## config.mk

```make
export PLATFORM = ihp-sg13g2
export DESIGN_NAME = z80fi_insn_capture
export DESIGN_NICKNAME = d
export VERILOG_FILES = /design/src/rtl/z80fi_capture_pkg.sv /design/src/rtl/z80fi_access_slots.sv /design/src/rtl/z80fi_insn_capture.sv
export SDC_FILE = /design/constraint.sdc
export NUM_CORES = 2
export LEC_CHECK = 0
export BUFFER_PORTS_ARGS = -buffer_cell sg13g2_buf_2
export CORE_MARGIN = 35
export CORE_UTILIZATION = 50
export CTS_CLUSTER_DIAMETER = 50
export DETAILED_ROUTE_END_ITERATION = 8
export HOLD_SLACK_MARGIN = 0.06
export PLACE_DENSITY = 0.78
export SETUP_SLACK_MARGIN = 0.5
export SLEW_MARGIN = 20
export SYNTH_ARGS = -nofsm -noshare
export SYNTH_HDL_FRONTEND = slang
export SYNTH_HIERARCHICAL = 1
export SYNTH_SLANG_ARGS = --single-unit
export TNS_END_PERCENT = 100
```

## constraint.sdc

```tcl
create_clock -name clk -period 1.6 [get_ports clk]
set_input_delay 0.4 -clock clk [delete_from_list [all_inputs] [get_ports clk]]
set_output_delay 0.4 -clock clk [all_outputs]
set_load 0.01 [all_outputs]
```

## src/rtl/z80fi_capture_pkg.sv

```systemverilog
// Shared types and constants for the z80fi retirement-packet capture block.
// Register index constants locate each 16-bit register inside the packed regs snapshot.
package z80fi_capture_pkg;

   typedef enum logic {
      ST_IDLE    = 1'b0,
      ST_CAPTURE = 1'b1
   } cap_state_t;

   localparam int INSN_MAX_BYTES = 4;
   localparam int MEM_SLOTS      = 2;

   localparam int REG_COUNT = 13;
   localparam int REG_IP    = 0;
   localparam int REG_SP    = 1;
   localparam int REG_IX    = 2;
   localparam int REG_IY    = 3;
   localparam int REG_AF    = 4;
   localparam int REG_BC    = 5;
   localparam int REG_DE    = 6;
   localparam int REG_HL    = 7;
   localparam int REG_AF2   = 8;
   localparam int REG_BC2   = 9;
   localparam int REG_DE2   = 10;
   localparam int REG_HL2   = 11;
   localparam int REG_IR    = 12;

   // Contents of one two-slot access recorder; ovf marks a third or later access.
   typedef struct packed {
      logic        used1;
      logic        used2;
      logic [15:0] addr1;
      logic [15:0] addr2;
      logic [7:0]  data1;
      logic [7:0]  data2;
      logic        ovf;
   } slot_rec_t;

   function automatic int reg_lsb(input int idx);
      return 16 * idx;
   endfunction

endpackage

```

## src/rtl/z80fi_access_slots.sv

```systemverilog
// Two-slot address/data recorder: the first two strobes after a clear are kept, later ones only flag overflow.
// nxt exposes this cycle's updated contents so a retirement can include same-cycle accesses.
module z80fi_access_slots
   import z80fi_capture_pkg::*;
(
   input  logic        clk,
   input  logic        reset,
   input  logic        clear,
   input  logic        strobe,
   input  logic [15:0] addr,
   input  logic [7:0]  data,
   output slot_rec_t   cur,
   output slot_rec_t   nxt
);

   slot_rec_t base;

   always_comb begin
      base = clear ? '0 : cur;
      nxt  = base;
      if (strobe) begin
         if (!base.used1) begin
            nxt.used1 = 1'b1;
            nxt.addr1 = addr;
            nxt.data1 = data;
         end else if (!base.used2) begin
            nxt.used2 = 1'b1;
            nxt.addr2 = addr;
            nxt.data2 = data;
         end else begin
            nxt.ovf = 1'b1;
         end
      end
   end

   always_ff @(posedge clk) begin
      if (reset) cur <= '0;
      else       cur <= nxt;
   end

endmodule

```

## src/rtl/z80fi_insn_capture.sv

```systemverilog
// Assembles one z80fi retirement packet per instruction from fetch, memory and register activity.
// The packet is registered and strobed by z80fi_valid one cycle after insn_done.
module z80fi_insn_capture
   import z80fi_capture_pkg::*;
#(
   parameter int REGS_W = 208
) (
   input  logic              clk,
   input  logic              reset,
   input  logic              insn_start,
   input  logic              fetch_valid,
   input  logic [7:0]        fetch_data,
   input  logic              mem_wr,
   input  logic [15:0]       mem_waddr_in,
   input  logic [7:0]        mem_wdata_in,
   input  logic              mem_rd,
   input  logic [15:0]       mem_raddr_in,
   input  logic [7:0]        mem_rdata_in,
   input  logic              insn_done,
   input  logic [REGS_W-1:0] regs,
   output logic              z80fi_valid,
   output logic [31:0]       z80fi_insn,
   output logic [2:0]        z80fi_insn_len,
   output logic [REGS_W-1:0] z80fi_regs_in,
   output logic [REGS_W-1:0] z80fi_regs_out,
   output logic              z80fi_mem_wr,
   output logic              z80fi_mem_wr2,
   output logic [15:0]       z80fi_mem_waddr,
   output logic [15:0]       z80fi_mem_waddr2,
   output logic [7:0]        z80fi_mem_wdata,
   output logic [7:0]        z80fi_mem_wdata2,
   output logic              z80fi_mem_rd,
   output logic              z80fi_mem_rd2,
   output logic [15:0]       z80fi_mem_raddr,
   output logic [15:0]       z80fi_mem_raddr2,
   output logic [7:0]        z80fi_mem_rdata,
   output logic [7:0]        z80fi_mem_rdata2,
   output logic              z80fi_overflow,
   output logic              z80fi_dropped
);

   localparam logic [2:0] MAX_LEN = 3'(INSN_MAX_BYTES);

   cap_state_t        state_q;
   logic [31:0]       insn_q, insn_n;
   logic [2:0]        len_q, len_n;
   logic              fovf_q, fovf_n;
   logic [REGS_W-1:0] regs_in_q;
   slot_rec_t         wr_cur, wr_nxt, rd_cur, rd_nxt;
   slot_rec_t         wr_pkt, rd_pkt;
   logic [31:0]       insn_pkt;
   logic [2:0]        len_pkt;
   logic              fovf_pkt;
   logic              active, retire;

   // A start always opens a capture, even from IDLE; otherwise only CAPTURE listens.
   assign active = insn_start || (state_q == ST_CAPTURE);
   assign retire = (state_q == ST_CAPTURE) && insn_done;

   z80fi_access_slots u_wr_slots (
      .clk    (clk),
      .reset  (reset),
      .clear  (insn_start),
      .strobe (active && mem_wr),
      .addr   (mem_waddr_in),
      .data   (mem_wdata_in),
      .cur    (wr_cur),
      .nxt    (wr_nxt)
   );

   z80fi_access_slots u_rd_slots (
      .clk    (clk),
      .reset  (reset),
      .clear  (insn_start),
      .strobe (active && mem_rd),
      .addr   (mem_raddr_in),
      .data   (mem_rdata_in),
      .cur    (rd_cur),
      .nxt    (rd_nxt)
   );

   always_comb begin
      insn_n = insn_start ? '0 : insn_q;
      len_n  = insn_start ? '0 : len_q;
      fovf_n = insn_start ? 1'b0 : fovf_q;
      if (active && fetch_valid) begin
         if (len_n < MAX_LEN) begin
            insn_n[{len_n[1:0], 3'b000} +: 8] = fetch_data;
            len_n = len_n + 3'd1;
         end else begin
            fovf_n = 1'b1;
         end
      end
   end

   // On a back-to-back start the same-cycle events belong to the new instruction,
   // so the retiring packet comes from the buffer as it stood before this cycle.
   assign insn_pkt = insn_start ? insn_q : insn_n;
   assign len_pkt  = insn_start ? len_q  : len_n;
   assign fovf_pkt = insn_start ? fovf_q : fovf_n;
   assign wr_pkt   = insn_start ? wr_cur : wr_nxt;
   assign rd_pkt   = insn_start ? rd_cur : rd_nxt;

   always_ff @(posedge clk) begin
      if (reset) begin
         state_q          <= ST_IDLE;
         insn_q           <= '0;
         len_q            <= '0;
         fovf_q           <= 1'b0;
         regs_in_q        <= '0;
         z80fi_valid      <= 1'b0;
         z80fi_dropped    <= 1'b0;
         z80fi_insn       <= '0;
         z80fi_insn_len   <= '0;
         z80fi_regs_in    <= '0;
         z80fi_regs_out   <= '0;
         z80fi_mem_wr     <= 1'b0;
         z80fi_mem_wr2    <= 1'b0;
         z80fi_mem_waddr  <= '0;
         z80fi_mem_waddr2 <= '0;
         z80fi_mem_wdata  <= '0;
         z80fi_mem_wdata2 <= '0;
         z80fi_mem_rd     <= 1'b0;
         z80fi_mem_rd2    <= 1'b0;
         z80fi_mem_raddr  <= '0;
         z80fi_mem_raddr2 <= '0;
         z80fi_mem_rdata  <= '0;
         z80fi_mem_rdata2 <= '0;
         z80fi_overflow   <= 1'b0;
      end else begin
         insn_q        <= insn_n;
         len_q         <= len_n;
         fovf_q        <= fovf_n;
         z80fi_valid   <= retire;
         z80fi_dropped <= (state_q == ST_CAPTURE) && insn_start && !insn_done;
         if (insn_start) regs_in_q <= regs;

         if (retire) begin
            z80fi_insn       <= insn_pkt;
            z80fi_insn_len   <= len_pkt;
            z80fi_regs_in    <= regs_in_q;
            z80fi_regs_out   <= regs;
            z80fi_mem_wr     <= wr_pkt.used1;
            z80fi_mem_wr2    <= wr_pkt.used2;
            z80fi_mem_waddr  <= wr_pkt.addr1;
            z80fi_mem_waddr2 <= wr_pkt.addr2;
            z80fi_mem_wdata  <= wr_pkt.data1;
            z80fi_mem_wdata2 <= wr_pkt.data2;
            z80fi_mem_rd     <= rd_pkt.used1;
            z80fi_mem_rd2    <= rd_pkt.used2;
            z80fi_mem_raddr  <= rd_pkt.addr1;
            z80fi_mem_raddr2 <= rd_pkt.addr2;
            z80fi_mem_rdata  <= rd_pkt.data1;
            z80fi_mem_rdata2 <= rd_pkt.data2;
            z80fi_overflow   <= fovf_pkt | wr_pkt.ovf | rd_pkt.ovf;
         end

         if (insn_start)  state_q <= ST_CAPTURE;
         else if (retire) state_q <= ST_IDLE;
      end
   end

endmodule

```

## ihp-sg13g2_excerpts/config.mk

```make
# Excerpt of ihp-sg13g2/config.mk
# The design's config.mk overrides what is set with ?=.
export DONT_USE_CELLS += \
sg13g2_lgcp_1 \
sg13g2_sighold \
sg13g2_slgcp_1 \
sg13g2_dfrbp_2
export CORE_MARGIN ?= 17.5
export PLACE_DENSITY ?= 0.65
export MIN_ROUTING_LAYER    ?= Metal2
export MAX_ROUTING_LAYER    ?= Metal5
```

## ihp-sg13g2_excerpts/tech.lef

```lef
# Excerpt of ihp-sg13g2/lef/sg13g2_tech.lef
LAYER Metal1
  TYPE ROUTING ;
  DIRECTION HORIZONTAL ;
  PITCH 0.42 ;
  WIDTH 0.16 ;
END Metal1
LAYER Metal2
  TYPE ROUTING ;
  DIRECTION VERTICAL ;
  PITCH 0.48 ;
  WIDTH 0.20 ;
END Metal2
LAYER Metal3
  TYPE ROUTING ;
  DIRECTION HORIZONTAL ;
  PITCH 0.42 ;
  WIDTH 0.20 ;
END Metal3
LAYER Metal4
  TYPE ROUTING ;
  DIRECTION VERTICAL ;
  PITCH 0.48 ;
  WIDTH 0.20 ;
END Metal4
LAYER Metal5
  TYPE ROUTING ;
  DIRECTION HORIZONTAL ;
  PITCH 0.42 ;
  WIDTH 0.20 ;
END Metal5
# Excerpt of ihp-sg13g2/lef/sg13g2_stdcell.lef
SITE CoreSite
  CLASS CORE ;
  SIZE 0.48 BY 3.78 ;
END CoreSite
```

## ihp-sg13g2_excerpts/setRC.tcl

```tcl
# Excerpt of ihp-sg13g2/setRC.tcl
# Resistance in kohm and capacitance in pF, per um of wire. Final timing uses extracted values instead.
set_layer_rc -layer Metal2 -resistance 2.53519E-03 -capacitance 1.69121E-04
set_layer_rc -layer Metal3 -resistance 1.54329E-03 -capacitance 1.82832E-04
set_layer_rc -layer Metal4 -resistance 6.31424E-04 -capacitance 1.66454E-04
set_layer_rc -layer Metal5 -resistance 6.84051E-04 -capacitance 8.57431E-05
set_wire_rc -signal -resistance 2.07259E-03 -capacitance 1.73072E-04
set_wire_rc -clock -resistance 2.48603E-03 -capacitance 1.44812E-04
```

## ihp-sg13g2_excerpts/cells.lib

```liberty
/* Parts of the Liberty data used for synthesis and timing (excerpt, values as in the source). It
   holds, for a selection of cell families, the type with the most total area after synthesis. It
   also covers part of the worst setup path after layout. Delay tables are given for some arcs of
   that path, cut to the rows and columns near its slews and loads. The other tables are samples,
   cut to their first index points. Everything else is left out. */
/* ihp-sg13g2/lib/sg13g2_stdcell_typ_1p20V_25C.lib */
library (sg13g2_stdcell_typ_1p20V_25C) {
  delay_model : table_lookup;
  capacitive_load_unit (1,pf);
  leakage_power_unit : "1pW";
  time_unit : "1ns";
  voltage_unit : "1V";
  nom_temperature : 25;
  nom_voltage : 1.2;
  operating_conditions (sg13g2_stdcell_typ_1p20V_25C) {
    process : 1;
    temperature : 25;
    voltage : 1.2;
  }
  lu_table_template (TIMING_DELAY_7x7ds1) {
    variable_1 : input_net_transition;
    variable_2 : total_output_net_capacitance;
  }
  power_lut_template (passive_POWER_7x1ds1) {
    variable_1 : input_transition_time;
  }
  cell (sg13g2_a21oi_1) {
    area : 9.072;
    cell_leakage_power : 114.477;
    pin (Y) {
      direction : "output";
      function : "!((A1*A2)+B1)";
    }
    pin (A1) {
      direction : "input";
      capacitance : 0.00301392;
    }
    pin (A2) {
      direction : "input";
      capacitance : 0.00304949;
    }
    pin (B1) {
      direction : "input";
      capacitance : 0.00287829;
    }
  }
  cell (sg13g2_buf_16) {
    area : 45.36;
    pin (X) {
      direction : "output";
      function : "A";
      timing () {
        related_pin : "A";
        timing_sense : positive_unate;
        timing_type : combinational;
        cell_rise (TIMING_DELAY_7x7ds1) {
          index_1 ("0.0186, 0.0966, 0.174");
          index_2 ("0.001, 0.3744, 0.624");
          values ( \
            "0.0559696, 0.129942, 0.174003", \
            "0.09361, 0.168776, 0.212744", \
            "0.118026, 0.195208, 0.238981" \
          );
        }
      }
    }
    pin (A) {
      direction : "input";
      capacitance : 0.0170499;
    }
  }
  cell (sg13g2_dfrbpq_1) {
    area : 48.9888;
    cell_leakage_power : 510.516;
    pin (Q) {
      direction : "output";
      function : "IQ";
    }
    pin (CLK) {
      direction : "input";
      capacitance : 0.00276968;
      internal_power () {
        rise_power (passive_POWER_7x1ds1) {
          index_1 ("0.0186, 0.0966, 0.174");
          values ( \
            "0.0110468, 0.0106605, 0.0106869" \
          );
        }
      }
    }
    pin (D) {
      direction : "input";
      capacitance : 0.00141962;
    }
    pin (RESET_B) {
      direction : "input";
      capacitance : 0.00508666;
    }
    ff (IQ,IQN) {
      clear : "RESET_B'";
      clocked_on : "CLK";
      next_state : "D";
    }
  }
  cell (sg13g2_dfrbpq_2) {
    area : 50.8032;
    pin (Q) {
      direction : "output";
      function : "IQ";
      timing () {
        related_pin : "CLK";
        timing_sense : non_unate;
        timing_type : rising_edge;
        cell_rise (TIMING_DELAY_7x7ds1) {
          index_1 ("0.0186, 0.0966");
          index_2 ("0.001, 0.0468");
          values ( \
            "0.167479, 0.239245", \
            "0.205028, 0.276785" \
          );
        }
      }
    }
    pin (CLK) {
      direction : "input";
      capacitance : 0.00277906;
    }
    pin (D) {
      direction : "input";
      capacitance : 0.00142328;
    }
    pin (RESET_B) {
      direction : "input";
      capacitance : 0.00513072;
    }
    ff (IQ,IQN) {
      clear : "RESET_B'";
      clocked_on : "CLK";
      next_state : "D";
    }
  }
  cell (sg13g2_mux2_1) {
    area : 18.144;
    cell_leakage_power : 246.339;
    pin (X) {
      direction : "output";
      function : "(!S*A0)+(S*A1)";
      timing () {
        related_pin : "A0";
        timing_sense : positive_unate;
        timing_type : combinational;
        cell_rise (TIMING_DELAY_7x7ds1) {
          index_1 ("0.0186, 0.0966");
          index_2 ("0.001, 0.0234");
          values ( \
            "0.0777625, 0.147273", \
            "0.112718, 0.182556" \
          );
        }
      }
    }
    pin (A0) {
      direction : "input";
      capacitance : 0.00278055;
    }
    pin (A1) {
      direction : "input";
      capacitance : 0.00288461;
    }
    pin (S) {
      direction : "input";
      capacitance : 0.00505031;
    }
  }
  cell (sg13g2_nand2_1) {
    area : 7.2576;
    cell_leakage_power : 81.2456;
    pin (Y) {
      direction : "output";
      function : "!(A*B)";
    }
    pin (A) {
      direction : "input";
      capacitance : 0.00288593;
    }
    pin (B) {
      direction : "input";
      capacitance : 0.00297812;
    }
  }
  cell (sg13g2_nand2_2) {
    area : 10.8864;
    pin (Y) {
      direction : "output";
      function : "!(A*B)";
      timing () {
        related_pin : "A";
        timing_sense : negative_unate;
        timing_type : combinational;
        cell_fall (TIMING_DELAY_7x7ds1) {
          index_1 ("0.0186, 0.0966, 0.174");
          index_2 ("0.001, 0.0468, 0.078");
          values ( \
            "0.027759, 0.128487, 0.194985", \
            "0.0486642, 0.169885, 0.237191", \
            "0.0604594, 0.205843, 0.277278" \
          );
        }
      }
    }
    pin (A) {
      direction : "input";
      capacitance : 0.00559162;
    }
    pin (B) {
      direction : "input";
      capacitance : 0.00571313;
    }
  }
  cell (sg13g2_nor2_1) {
    area : 7.2576;
    cell_leakage_power : 82.9235;
    pin (Y) {
      direction : "output";
      function : "!(A+B)";
    }
    pin (A) {
      direction : "input";
      capacitance : 0.00304068;
    }
    pin (B) {
      direction : "input";
      capacitance : 0.00291906;
    }
  }
  cell (sg13g2_nor2b_2) {
    area : 12.7008;
    pin (Y) {
      direction : "output";
      function : "!(A+!B_N)";
      timing () {
        related_pin : "A";
        timing_sense : negative_unate;
        timing_type : combinational;
        cell_rise (TIMING_DELAY_7x7ds1) {
          index_1 ("0.0186, 0.0966");
          index_2 ("0.001, 0.0468");
          values ( \
            "0.0307219, 0.166918", \
            "0.0513053, 0.202243" \
          );
        }
      }
    }
    pin (A) {
      direction : "input";
      capacitance : 0.00567165;
    }
    pin (B_N) {
      direction : "input";
      capacitance : 0.00268047;
    }
  }
}
```

The excerpt's cells in the synthesized netlist.
Cells by type: dfrbpq_1 (number 901, area 44138.9 µm²); nand2_1 (number 1302, area 9449.4 µm²); a21oi_1 (number 702, area 6368.5 µm²); mux2_1 (number 196, area 3556.2 µm²); nor2_1 (number 259, area 1879.7 µm²); other types (23) (number 905, area 8920.2 µm²); all cells (number 4265, area 74313.0 µm²).

Cell delays on the worst setup path of the routed design. Extracted parasitics: loads include the wires, and delays are computed at the effective capacitance, not at the whole load.

Path type: register to register. Clock arrival at the launching flip-flop: 0.3922 ns.

Arc by arc: dfrbpq_2 (pins CLK -> Q, edges rise -> rise, input wire delay 0.0000 ns, input slew 0.0207 ns, fanout 2, output load 0.0263 pF, cell delay 0.2078 ns); nor2_2 (pins B -> Y, edges rise -> fall, input wire delay 0.0008 ns, input slew 0.0648 ns, fanout 2, output load 0.0153 pF, cell delay 0.0564 ns); nor2b_2 (pins A -> Y, edges fall -> rise, input wire delay 0.0002 ns, input slew 0.0394 ns, fanout 2, output load 0.0146 pF, cell delay 0.0777 ns); nand2_2 (pins A -> Y, edges rise -> fall, input wire delay 0.0002 ns, input slew 0.0777 ns, fanout 1, output load 0.0064 pF, cell delay 0.0574 ns); nor3_2 (pins C -> Y, edges fall -> rise, input wire delay 0.0001 ns, input slew 0.0440 ns, fanout 1, output load 0.0107 pF, cell delay 0.0982 ns); buf_8 (pins A -> X, edges rise -> rise, input wire delay 0.0002 ns, input slew 0.1032 ns, fanout 7, output load 0.1357 pF, cell delay 0.1474 ns); buf_16 (pins A -> X, edges rise -> rise, input wire delay 0.0037 ns, input slew 0.0812 ns, fanout 7, output load 0.0490 pF, cell delay 0.0955 ns); mux2_1 (pins S -> X, edges rise -> rise, input wire delay 0.0012 ns, input slew 0.0283 ns, fanout 1, output load 0.0145 pF, cell delay 0.1266 ns); mux2_1 (pins A0 -> X, edges rise -> rise, input wire delay 0.0005 ns, input slew 0.0741 ns, fanout 1, output load 0.0107 pF, cell delay 0.1328 ns); nor2_2 (pins B -> Y, edges rise -> fall, input wire delay 0.0002 ns, input slew 0.0595 ns, fanout 1, output load 0.0096 pF, cell delay 0.0443 ns); nor3_1 (pins C -> Y, edges fall -> rise, input wire delay 0.0002 ns, input slew 0.0538 ns, fanout 1, output load 0.0101 pF, cell delay 0.1485 ns).

Data arrival time: 1.5922 ns. Required time: 1.8433 ns. Setup slack: 0.2510 ns.

==> flow_summary.json <==
{
  "cp.arrival_ns": 1.59,
  "layout.nets": 7516,
  "die_y_um": 456,
  "critical-path-max-stage-delay_ns": 0.21,
  "synth_top_area_frac": 0.594,
  "yosys-top-cells-area": "dfrbpq_1, nand2_1, a21oi_1",
  "cts_tree": "built",
  "dp_cells": 6272,
  "avgSynthCellArea_um2": 17.4,
  "grt_pass1_wl_um": 326000,
  "ys_seq_area_frac": 0.594,
  "die_w_um": 456,
  "grt_pass1_vias": 40000,
  "grt_setup_unrepaired": "true",
  "grt_max_degree": 17,
  "cts.sinks": 901,
  "cts_made_buffers": 189,
  "power.density_mw_per_mm2": 558,
  "wl_per_cell_um": 38.7,
  "syn_area_mm2": 0.0743,
  "fp.dieArea_mm2": 0.208,
  "slew_headroom": 0.876,
  "total_leakage_power_uw": 3.26,
  "dp.final_hpwl_um": 159000,
  "globalRouteTotalUtil": 0.136,
  "dpl_worst_slack_ns": -0.0272,
  "clock_skew_ns": 0.0273,
  "period_share": 0.843,
  "synth.distinct_cells": 28,
  "totalWireLength_um": 284000,
  "hold_violations": 0,
  "rows": 101,
  "outcome": "complete, but fails checks",
  "drive_above_1_share": 0.278,
  "synthCells": 4265,
  "maxCapViolCount": 0,
  "fin_crit_ns": 1.35,
  "setup_viol": 0,
  "hp-class": "in2reg",
  "synthToLayoutAreaGrowth_pct": 57.1,
  "clock_latency_ns": 0.42,
  "ir_drop_mv": 11.6,
  "tapCellCount": 0,
  "fill_cells": 4666,
  "gr-total-overflow": 0,
  "worstSetupPathType": "reg2reg",
  "critPathMaxFanout": 7,
  "slew_violations": 0,
  "fanout_violations": 1,
  "drt_iter0_drc": 5350,
  "vias": 46900,
  "violations": "max-fanout violations",
  "end_kind": "flop",
  "cp_data_required_time_ns": 1.84,
  "antenna_left": 0,
  "power_uw": 65200,
  "ys_ff_latch": 901,
  "cts-root-buf": "buf_16",
  "crit_chain": "nor2_2 -> nor2b_2 -> nand2_2 -> nor3_2 -> buf_8 -> buf_16 -> mux2_1 -> mux2_1 -> nor2_2 -> nor3_1",
  "yosys_warnings": 5,
  "drc_errors": 0,
  "fmaxAchievable_mhz": 741,
  "cp-start-kind": "flop",
  "finalNonFillerCells": 7340,
  "io_pins": 825,
  "initial_utilization": 0.505,
  "vias_per_cell": 6.39,
  "io_buffers": 824,
  "core_mm2": 0.147,
  "antenna_found_initial": 2,
  "finalWorstSetupSlack_ns": 0.251,
  "gp_congestion": 0.610,
  "setup_tns_ns": 0,
  "cts.htree.levels": 5,
  "clk_pin_slew_ns": 0.03,
  "synth_top_area_cell": "dfrbpq_1",
  "clock_path_buffers": 4,
  "worst_pin_slew_ns": 0.311,
  "cp_slowest_cell": "dfrbpq_2",
  "drt_first_pass_iters": 5,
  "final_core_util": 0.793
}
==> cell type report <==
| type | count | area (um^2) | share of cell area |
|---|---|---|---|
| sequential | 901 | 44900 | 0.384 |
| timing repair buffer | 2251 | 28000 | 0.240 |
| multi-input combinational | 2972 | 27200 | 0.233 |
| clock buffer | 217 | 9520 | 0.0815 |
| tie | 901 | 6540 | 0.0560 |
| clock inverter | 68 | 477 | 0.00409 |
| inverter | 29 | 161 | 0.00138 |
| antenna | 1 | 5.44 | 0.0000466 |
==> critical path, delay by kind of cell (launching register included) <==
| family | cells | cell delay, ns |
|---|---|---|
| simple gates | 6 | 0.49 |
| mux | 2 | 0.26 |
| buf+inv | 2 | 0.25 |
| flops | 1 | 0.21 |
==> report_power, final <==
part / switching (uW) / internal (uW)
Sequential: 420 / 31600
Clock: 9070 / 19200
Combinational: 2660 / 2160
Total: 12100 / 53000
==> what timing repair did <==
action / CTS / global route
hold buffers: 0 / 77
resized for setup: 827 / 543
setup buffers: 431 / 274
endpoints found under the hold margin: 0 / 126
setup endpoints to repair: 1219 / 1143
pin swaps: 15 / 46
gates cloned: 0 / 0
==> per-stage QoR <==
| step | hold WS, ns | cell area [um^2] |
|---|---|---|
| after floorplan | 0.271 | 81200 |
| after global placement | 0.274 | 90800 |
| after detailed placement | 0.279 | 90900 |
| after CTS | 0.0711 | 110000 |
| after global routing | 0.0936 | 117000 |
| final | 0.178 | 117000 |
==> flip-flops by register name, summed over array words and instances, names as in the netlist, 3 cells and up <==
name and count:
insn_q 32, len_q 3, regs_in_q 208, u_rd_slots/cur 51
u_wr_slots/cur 51, z80fi_insn 32, z80fi_insn_len 3, z80fi_mem_raddr 16
z80fi_mem_raddr2 16, z80fi_mem_rdata 8, z80fi_mem_rdata2 8, z80fi_mem_waddr 16
z80fi_mem_waddr2 16, z80fi_mem_wdata 8, z80fi_mem_wdata2 8, z80fi_regs_in 208
z80fi_regs_out 208
==> path summary, 6_finish.rpt <==
path	depth (start not counted)	from	end	slack, ns
hold reg to reg	2	regs_in_q[30]	z80fi_regs_in[30]	0.29
setup / recovery	10	state_q	z80fi_mem_waddr2[11]	0.25
setup reg to reg	10	state_q	z80fi_mem_waddr2[11]	0.25
hold / removal	3	regs[32]	z80fi_regs_out[32]	0.18
==> kinds of logic after synthesis <==
family	synth area share
compound gates	0.0998
other cells	0.000293
flops	0.594
buf+inv	0.0512
mux	0.0479
simple gates	0.207
xor+xnor	0.000391
==> layout by cell type, fill, tap and decap left out, types with 50 or more instances in the layout <==
cell           instances
nor3_1                65
buf_2                563
tiehi                901
buf_4                 71
buf_16               224
dlygate4sd3_1         77
inv_1                 58
nand3_1               67
mux2_1               196
a21oi_1              672
nand3b_1              50
nand2_1             1292
nor2b_1              156
nor2_2                86
dfrbpq_1             484
nor2_1               176
buf_1                992
buf_8                541
dfrbpq_2             417
==> cells in the mapped netlist <==
master and n:
nor2_2 3, a22oi_1 31, buf_8 29, inv_2 2
nor2_1 259, mux2_1 196, nand2b_1 11, nand2_1 1302
tiehi 3, nand3_1 67, nor2b_1 160, a221oi_1 25
buf_2 158, nand3b_1 50, a21o_1 1, nor3_2 5
dfrbpq_1 901, xnor2_1 2, nand2b_2 2, inv_1 27
nor3_1 105, nand4_1 1, a21oi_1 702, and2_1 10
buf_4 37, or2_1 3, buf_1 136, o21ai_1 37
==> layer usage <==
metal,track usage,up-vias,wire length (um)
Metal1,-,20000,-
Metal2,0.342,22500,139000
Metal3,0.199,4221,104000
Metal4,0.0182,151,39900
Metal5,0,-,1400
(Power assumes the default switching activity.)
